File: src/rtl/mano_datapath_registers.sv
// Register slice of the basic Mano computer: AR (address), AC (accumulator)
// and DR (data). Each register takes its controls on the rising CLK edge.
// RST clears all three asynchronously.

// Clear/load/increment register, shared by AR and DR.
// Controls are prioritised clear > load > increment.
module mano_cnt_reg #(
  parameter int W = 8
) (
  input  logic         clk,
  input  logic         rst,
  input  logic         clr,
  input  logic         ld,
  input  logic         inc,
  input  logic [W-1:0] d,
  output logic [W-1:0] q
);

  localparam logic [W-1:0] ONE = {{(W-1){1'b0}}, 1'b1};

  // Apply the highest-priority asserted control. Increment wraps modulo 2^W.
  always_ff @(posedge clk or posedge rst) begin
    if (rst)      q <= '0;
    else if (clr) q <= '0;
    else if (ld)  q <= d;
    else if (inc) q <= q + ONE;
  end

endmodule

module mano_datapath_registers #(
  parameter int ADDR_W = 4,
  parameter int DATA_W = 8
) (
  input  logic              CLK,
  input  logic              RST,
  input  logic              AR_LD,
  input  logic              AR_INC,
  input  logic              AR_CLR,
  input  logic [ADDR_W-1:0] AR_IN,
  output logic [ADDR_W-1:0] AR_OUT,
  input  logic              AC_LD,
  input  logic              AC_CLR,
  input  logic              AC_COM,
  input  logic              AC_CIR,
  input  logic              AC_CIL,
  input  logic [DATA_W-1:0] AC_IN,
  output logic [DATA_W-1:0] AC_OUT,
  output logic              AC_ZERO,
  input  logic              DR_LD,
  input  logic              DR_INC,
  input  logic              DR_CLR,
  input  logic [DATA_W-1:0] DR_IN,
  output logic [DATA_W-1:0] DR_OUT,
  output logic              DR_ZERO
);

  logic [DATA_W-1:0] ac;

  mano_cnt_reg #(.W(ADDR_W)) u_ar (
    .clk (CLK),
    .rst (RST),
    .clr (AR_CLR),
    .ld  (AR_LD),
    .inc (AR_INC),
    .d   (AR_IN),
    .q   (AR_OUT)
  );

  mano_cnt_reg #(.W(DATA_W)) u_dr (
    .clk (CLK),
    .rst (RST),
    .clr (DR_CLR),
    .ld  (DR_LD),
    .inc (DR_INC),
    .d   (DR_IN),
    .q   (DR_OUT)
  );

  // Accumulator: only the highest-priority operation executes each edge.
  // Rotates are pure circular shifts; no E/carry bit takes part.
  always_ff @(posedge CLK or posedge RST) begin
    if (RST)         ac <= '0;
    else if (AC_CLR) ac <= '0;
    else if (AC_LD)  ac <= AC_IN;
    else if (AC_COM) ac <= ~ac;
    else if (AC_CIR) ac <= {ac[0], ac[DATA_W-1:1]};
    else if (AC_CIL) ac <= {ac[DATA_W-2:0], ac[DATA_W-1]};
  end

  assign AC_OUT  = ac;
  // Zero flags decode register contents only.
  assign AC_ZERO = (ac == '0);
  assign DR_ZERO = (DR_OUT == '0);

endmodule

File: config.mk
export PLATFORM = asap7
export DESIGN_NAME = mano_datapath_registers
export DESIGN_NICKNAME = d
export VERILOG_FILES = /design/src/rtl/mano_datapath_registers.sv
export SDC_FILE = /design/constraint.sdc
export NUM_CORES = 1
export LEC_CHECK = 0
export ABC_AREA = 1
export BUFFER_PORTS_ARGS = -buffer_cell BUFx2_ASAP7_75t_R
export CAP_MARGIN = 15
export CELL_PAD_IN_SITES_DETAIL_PLACEMENT = 1
export CELL_PAD_IN_SITES_GLOBAL_PLACEMENT = 1
export CORE_MARGIN = 1.2
export CORE_UTILIZATION = 44
export CORNER = BC
export CTS_CLUSTER_SIZE = 20
export DETAILED_ROUTE_END_ITERATION = 10
export PLACE_DENSITY = 0.86
export SLEW_MARGIN = 20
export SYNTH_ARGS = -nofsm -noshare
export SYNTH_HDL_FRONTEND = slang
export SYNTH_SLANG_ARGS = --single-unit
File: constraint.sdc
# times in ps, capacitances in fF
create_clock -name CLK -period 270 [get_ports CLK]
set_input_delay 54 -clock CLK [delete_from_list [all_inputs] [get_ports CLK]]
set_output_delay 54 -clock CLK [all_outputs]
set_load 2 [all_outputs]
==> results of run 1 <==
cells in the mapped netlist (2+ instances only):
cell and count:
NOR2x1 11, AOI21x1 15, OAI22x1 3, BUFx2 2
AO21x1 15, BUFx4f 2, OA21x2 3, NAND2x1 36
BUFx6f 2, AND4x1 4, NAND3x1 10, AND2x2 5
INVx1 28, AO22x1 2, DFFASRHQNx1 20, OAI21x1 30
INVx2 5
cell families after synthesis:
kind of cell,synth area share
simple gates,0.291
compound gates,0.303
buf+inv,0.0999
flops,0.299
xor+xnor,0.00632
other cells,0.00172
layer usage:
layer / share of wire / GRT usage / vias to the layer above
M1: - / - / 784
M3: 0.48 / 0.141 / 92
M6: 0 / 0 / 0
M5: 0.037 / 0.0182 / 0
M7: 0 / 0 / -
M4: 0.095 / 0.0331 / 28
M2: 0.38 / 0.145 / 1057
sequential cells by signal (all words and copies together) (netlist names):
register,cells
u_ar.q,4
AC_OUT,8
u_dr.q,8
power breakdown:
part           internal (mW)  total, mW  switching (mW)
Clock                 0.0318     0.0676          0.0358
Sequential            0.0902      0.103          0.0125
Combinational         0.0471      0.115          0.0679
cell type report:
class                   count  area share
flip-flops and latches     20       0.242
inverters                  33      0.0485
tie cells                  20      0.0280
clock buffers               4      0.0126
repair buffers             56       0.131
well taps                  54      0.0503
multi-input cells         141       0.487
metrics by stage:
step	worst slack, ps	instances
2_1_floorplan	107	222
3_3_place_gp	74.6	324
3_5_place_dp	72.9	324
4_1_cts	51.1	328
5_1_grt	45.1	328
6_report	51.5	328
critical path, cell delays in order (launching register included):
cell         delay [ps]
DFFASRHQNx1          63
AND4x1               29
AND4x1               21
BUFx2                16
path summary, 6_finish.rpt:
path	to	cells past startpoint	slack, ps	from
max	DR_ZERO	3	51	u_dr.q[3]
min	u_dr.q[4]	3	30	DR_IN[4]
max reg2reg	u_dr.q[6]	6	103	u_dr.q[0]
min reg2reg	u_dr.q[2]	1	47	u_dr.q[2]
max in group asynchronous	AC_OUT[0]	2	202	RST
min in group asynchronous	AC_OUT[5]	2	45	RST
==> results_dict.tcl, run 1 <==
set metrics [dict create \
    status "completed" \
    numCtsBuffers 3 \
    vias 1961 \
    ys_warn_count 1 \
    seq_area_sq_um 7.58 \
    maxCapViolations 0 \
    cp_data_required_time_ps 216 \
    whs_ps 30.2 \
    clock_sink_count 20 \
    cts.path.max_buffers 2 \
    initial_core_util 0.464 \
    row_count 27 \
    multiInputGateArea_sq_um 15.2 \
    syn_avg_cell_area_sq_um 0.125 \
    worst_pin_slew_ps 127 \
    wire_per_inst_um 1.63 \
    synth_area_leaders "DFFASRHQNx1 (30%), OAI21x1 (14%), NAND2x1 (12%), AOI21x1 (6.9%), NAND3x1 (6.3%)" \
    hpwl_um 447 \
    worst-path-max-fanout 6 \
    syn_area_sq_um 25.4 \
    cts_hold_buf 0 \
    power_uw 285 \
    period_share 0.809 \
    cts-resized-gates 0 \
    ant_nets 0 \
    power.leakage_nw 14.5 \
    die_w_um 10.0 \
    grt.overflow.total 0 \
    synthFlopType "DFFASRHQNx1" \
    finClkSkew_ps 3.07 \
    post_cts.repair.setup_buffers 0 \
    vdd_ir_drop_max_mv 2.13 \
    drt_iter0_drc 22 \
    drc 0 \
    ys_ff_latch 20 \
    drive_above_1_share 0.285 \
    dr.pass1.iters 5 \
    crit_type "reg -> out" \
    grt_start_max_net_pins 21 \
    n_antenna_cell 0 \
    coreArea_sq_um 54.7 \
    worstPathArrival_ps 165 \
    cp-end-kind "output pin" \
    area_growth_pct 23.2 \
    final_util 0.572 \
    yosysTopAreaCell "DFFASRHQNx1" \
    p_per_area_mw_per_mm2 9130 \
    synth_cell_types 27 \
    io_pins 55 \
    layout.cells.most_common "BUFx2" \
    max_clock_freq_mhz 4580 \
    startpoint_type "flop" \
    maxSlewViolCount 0 \
    cts_tree "done" \
    hold_class "in -> reg" \
    fillCellCount 447 \
    finalNetCount 308 \
    dr_wl_m3_um 258 \
    m2_length_um 205 \
    place_congestion 0.551 \
    clkLatencyLatePin_ps 35 \
    setup_tns_ps 0 \
    dpl_cell_area_sq_um 30.9 \
    grt_pass1_wl_um 901 \
    setup_viol_count_final 0 \
    hold_viol 0 \
    ctsHtreeMaxLevel 1 \
    grt_usage 0.0695 \
    synth_top_area_share 0.299 \
    finalCriticalPeriod_ps 219 \
    io_buffers 54 \
    final_cell_mix "BUFx2 (57), NAND2x1 (36), OAI21x1 (30), INVx1 (28)" \
    finish.instance_area_sq_um 31.3 \
    totalWireLength_um 535 \
    grt_pass1_vias 2017 \
    max_slew_margin 0.602 \
    die_area_sq_um 99.9 \
    clk_pin_slew_worst_paths_ps 27 \
    via_per_inst 5.98 \
    clockRootBuffer "BUFx2" \
    netlist_instances 203 \
    rsz0062_at_grt "false" \
    m4WireLength_um 51 \
    ys_seq_area_frac 0.299 \
    dieHeight_um 10.0 \
    async_reset_ff_frac 1.00 \
]
Note: power is estimated with default switching activity, not from simulation.
==> run 2: changes to the inputs <==
- CORE_UTILIZATION: 44 -> 41
- PLACE_DENSITY: 0.86 -> 0.81
- clock period: 270 -> 210 ps (I/O delays scaled with it)
==> run 2 against run 1 <==
Effect of this change: via count up 3.0%; die area grew 5.5%; final area increased by 1.0%; core utilization fell by 3.4 points; combinational power up 31%; count of clock-buffer cells in the layout is the same; largest cell class unchanged; routed wire length up 5.2%; setup slack got worse by 41 ps; critical path type unchanged; register-to-register slack worse by 58 ps; first-iteration DRC count fell by 9.1%; hold slack got worse by 12 ps; flip-flop and latch count is the same.
==> results_dict.tcl, run 2 (synthesis results as in run 1) <==
set metrics [dict create \
    status "completed" \
    clk_pin_slew_worst_paths_ps 27 \
    die_w_um 10.3 \
    drc 0 \
    grt_pass1_wl_um 939 \
    die_area_sq_um 105 \
    power.leakage_nw 14.7 \
    hold_viol 0 \
    cp-end-kind "output pin" \
    hpwl_um 448 \
    row_count 28 \
    max_clock_freq_mhz 5010 \
    totalWireLength_um 563 \
    cts_tree "done" \
    grt_pass1_vias 2034 \
    max_slew_margin 0.592 \
    worst_pin_slew_ps 131 \
    finalCriticalPeriod_ps 200 \
    m4WireLength_um 41 \
    m2_length_um 231 \
    drive_above_1_share 0.292 \
    startpoint_type "flop" \
    ant_nets 0 \
    drt_iter0_drc 20 \
    cts-resized-gates 0 \
    grt_usage 0.0663 \
    clockRootBuffer "BUFx2" \
    numCtsBuffers 3 \
    worstPathArrival_ps 158 \
    initial_core_util 0.432 \
    layout.cells.most_common "BUFx2" \
    dr_wl_m3_um 262 \
    clock_sink_count 20 \
    finalNetCount 311 \
    setup_tns_ps 0 \
    vias 2020 \
    maxCapViolations 0 \
    setup_viol_count_final 0 \
    rsz0062_at_grt "false" \
    p_per_area_mw_per_mm2 11800 \
    place_congestion 0.538 \
    finClkSkew_ps 2.31 \
    grt_start_max_net_pins 21 \
    post_cts.repair.setup_buffers 0 \
    maxSlewViolCount 0 \
    cts.path.max_buffers 2 \
    worst-path-max-fanout 5 \
    period_share 0.951 \
    cts_hold_buf 0 \
    grt.overflow.total 0 \
    final_cell_mix "BUFx2 (57), NAND2x1 (36), OAI21x1 (30), INVx1 (28)" \
    io_buffers 54 \
    crit_type "reg -> out" \
    n_antenna_cell 0 \
    dr.pass1.iters 2 \
    cp_data_required_time_ps 168 \
    ctsHtreeMaxLevel 1 \
    hold_class "in -> reg" \
    area_growth_pct 24.5 \
    dieHeight_um 10.3 \
    instances_no_fill 333 \
    wire_per_inst_um 1.69 \
    vdd_ir_drop_max_mv 2.87 \
    io_pins 55 \
    clkLatencyLatePin_ps 35 \
    coreArea_sq_um 58.8 \
    via_per_inst 6.07 \
    dp_cells 329 \
]
==> run 2: cell types whose count changed in the layout (fill, tap and decap cells not counted) <==
cell | previous run | this run
BUFx3 | 2 | 5
==> run 2: path summary, 6_finish.rpt <==
kind / end / from / slack [ps] / depth (start not counted)
max in group asynchronous: u_dr.q[1] / RST / 154 / 2
min in group asynchronous: u_ar.q[0] / RST / 35 / 2
worst min-delay path: u_ar.q[3] / AR_IN[3] / 18 / 3
worst min register to register: u_dr.q[2] / u_dr.q[2] / 47 / 1
worst max register to register: u_dr.q[6] / u_dr.q[0] / 45 / 6
worst max-delay path: DR_ZERO / u_dr.q[4] / 10 / 3
==> run 2: power breakdown <==
group | internal, mW | switching, mW | leakage, nW
Combinational | 0.0621 | 0.0892 | 12.3
Sequential | 0.116 | 0.0152 | 2.20
Clock | 0.0409 | 0.0482 | 0.283
Total | 0.219 | 0.153 | 14.7
==> run 2: cell type report <==
cell class                      instances  area, sq um
Clock buffer                            4        0.394
Timing Repair Buffer                   59         4.37
Multi-Input combinational cell        141         15.2
Inverter                               33         1.52
Tie cell                               20        0.875
Tap cell                               56         1.63
Fill cell                             468         27.2
Sequential cell                        20         7.58
==> run 2: routing by layer <==
layer	vias up	global-route usage	part of all wire
M1	790	-	-
M2	1102	0.153	0.41
M3	99	0.126	0.47
M4	29	0.0167	0.073
M5	0	0.0274	0.050
M6	0	0	0
M7	-	0	0
==> run 2: through the flow <==
stage | setup slack [ps] | cell area, sq um | power [mW] | hold slack (ps) | utilization
2_1_floorplan | 56.1 | 26.2 | 0.247 | 43.8 | -
3_3_place_gp | 27.9 | 31.2 | 0.285 | 46.6 | 0.531
3_5_place_dp | 24.3 | 31.2 | 0.286 | 46.7 | 0.531
4_1_cts | 9.33 | 31.6 | 0.374 | 17.5 | 0.537
5_1_grt | 5.10 | 31.6 | 0.386 | 16.9 | 0.537
6_report | 10.4 | 31.6 | 0.372 | 17.8 | 0.537
==> run 2: worst max-delay path, stage by stage (launching register included) <==
cell and delay [ps]:
DFFASRHQNx1 59, AND4x1 27, AND4x1 21, BUFx2 16
==> run 3: changes to the inputs <==
- BUFFER_PORTS_ARGS: -buffer_cell BUFx2_ASAP7_75t_R -> not set
- CORE_UTILIZATION: 41 -> 48
- DONT_BUFFER_PORTS: not set -> 1
- PLACE_DENSITY: 0.81 -> 0.8
- REMOVE_ABC_BUFFERS: not set -> 1
==> run 3 against run 2 <==
Effect of this change: cell count down 19%; final area fell by 14%; routed wire length is 0.36% lower; non-clock buffer count shrank 58; total power shrank 17%; die area fell by 11%; critical path depth fell by 1; via count down 11%; largest cell class unchanged; setup slack improved by 4.8 ps.
==> results_dict.tcl, run 3 (synthesis results as in run 1) <==
set metrics [dict create \
    clock_sink_count 20 \
    instances_no_fill 270 \
    hold_path_startpoint "DR_LD" \
    final_cell_mix "NAND2x1 (36), OAI21x1 (30), INVx1 (28), DFFASRHQNx1 (20), TIEHIx1 (20)" \
    hold_viol 0 \
    grt_pass1_wl_um 869 \
    cts.path.max_buffers 2 \
    clkLatencyLatePin_ps 35 \
    vdd_ir_drop_max_mv 2.55 \
    r2r_start "u_dr.q[0]" \
    vias 1806 \
    cp-end-kind "output pin" \
    worstPathArrival_ps 153 \
    grt.overflow.total 0 \
    area_growth_pct 6.43 \
    max_slew_margin 0.594 \
    critPathLaunch "u_dr.q[3]" \
    period_share 0.928 \
    seq_area_sq_um 7.58 \
    ctsHtreeMaxLevel 1 \
    clockRootBuffer "BUFx2" \
    ant_nets 0 \
    finalNetCount 253 \
    numCtsBuffers 3 \
    clk_pin_slew_worst_paths_ps 26 \
    setup_viol_count_final 0 \
    reg2reg_setup_slack_ps 43 \
    dieHeight_um 9.67 \
    maxCapViolations 0 \
    wire_per_inst_um 2.08 \
    grt_start_max_net_pins 21 \
    cp_data_required_time_ps 168 \
    io_pins 55 \
    hold_end "u_dr.q[2]" \
    dp_cells 267 \
    n_antenna_cell 0 \
    cts_tree "done" \
    totalWireLength_um 561 \
    final_util 0.536 \
    drt_iter0_drc 15 \
    r2r_end "u_dr.q[7]" \
    rsz0062_at_grt "false" \
    rr_worst_depth 6 \
    hold_class "in -> reg" \
    row_count 26 \
    maxSlewViolCount 0 \
    fillCellCount 367 \
    drc 0 \
    p_per_area_mw_per_mm2 11400 \
    multiInputGateArea_sq_um 15.2 \
    power.leakage_nw 11.8 \
    io_buffers 0 \
    dr.pass1.iters 4 \
    place_congestion 0.571 \
    initial_core_util 0.503 \
    setup_tns_ps 0 \
    cts_hold_buf 0 \
    via_per_inst 6.69 \
    die_w_um 9.67 \
    cts-resized-gates 0 \
    crit_type "reg -> out" \
    drive_above_1_share 0.101 \
    worst_pin_slew_ps 130 \
    hpwl_um 453 \
    die_area_sq_um 93.5 \
    grt_pass1_vias 1768 \
    status "completed" \
    max_clock_freq_mhz 5130 \
    startpoint_type "flop" \
    post_cts.repair.setup_buffers 0 \
    worst-path-max-fanout 6 \
    coreArea_sq_um 50.4 \
    grt_usage 0.0752 \
    finClkSkew_ps 2.38 \
    min_path_cells 2 \
    finalCriticalPeriod_ps 195 \
    layout.cells.most_common "NAND2x1" \
]
## run 3: routing by layer
layer  share of wire  up-vias  wire [um]  track usage
M4              0.11       33         62       0.0353
M1                 -      673          -            -
M3              0.49      104        273        0.153
M7                 0        -          0            0
M6                 0        0          0            0
M5             0.059        0         33       0.0251
M2              0.34      996        191        0.152
## run 3: power breakdown
group | switching (mW) | internal [mW] | leakage [nW]
sequential | 0.0162 | 0.116 | 2.20
combinational | 0.0715 | 0.0391 | 9.50
clock | 0.0454 | 0.0196 | 0.130
## run 3: cell type report
class	instances	area share
tie cells	20	0.0324
well taps	52	0.0561
repair buffers	1	0.00324
flip-flops and latches	20	0.281
clock buffers	3	0.00809
multi-input cells	141	0.563
inverters	33	0.0561
## run 3: worst max-delay path by stage
stage | to | cells past startpoint
finish | DR_ZERO | 2
global route | DR_ZERO | 2
CTS | DR_ZERO | 2
detailed placement | u_dr.q[7] | 6
global placement | u_dr.q[7] | 6
floorplan | u_dr.q[7] | 6
## run 3: worst max-delay path: stages, from the launching register on
cell and delay, ps:
DFFASRHQNx1 63, AND4x1 28, AND4x1 26
## run 3: metrics by stage
step                cell area [sq um]  setup WS (ps)  hold slack [ps]  total power [mW]
floorplan                        25.2           56.1             41.6             0.234
global placement                 26.8           51.8             43.3             0.244
detailed placement               26.8           47.1             43.5             0.246
CTS                              27.0           13.7             2.89             0.310
global route                     27.0           8.48             1.64             0.321
finish                           27.0           15.2             3.27             0.308
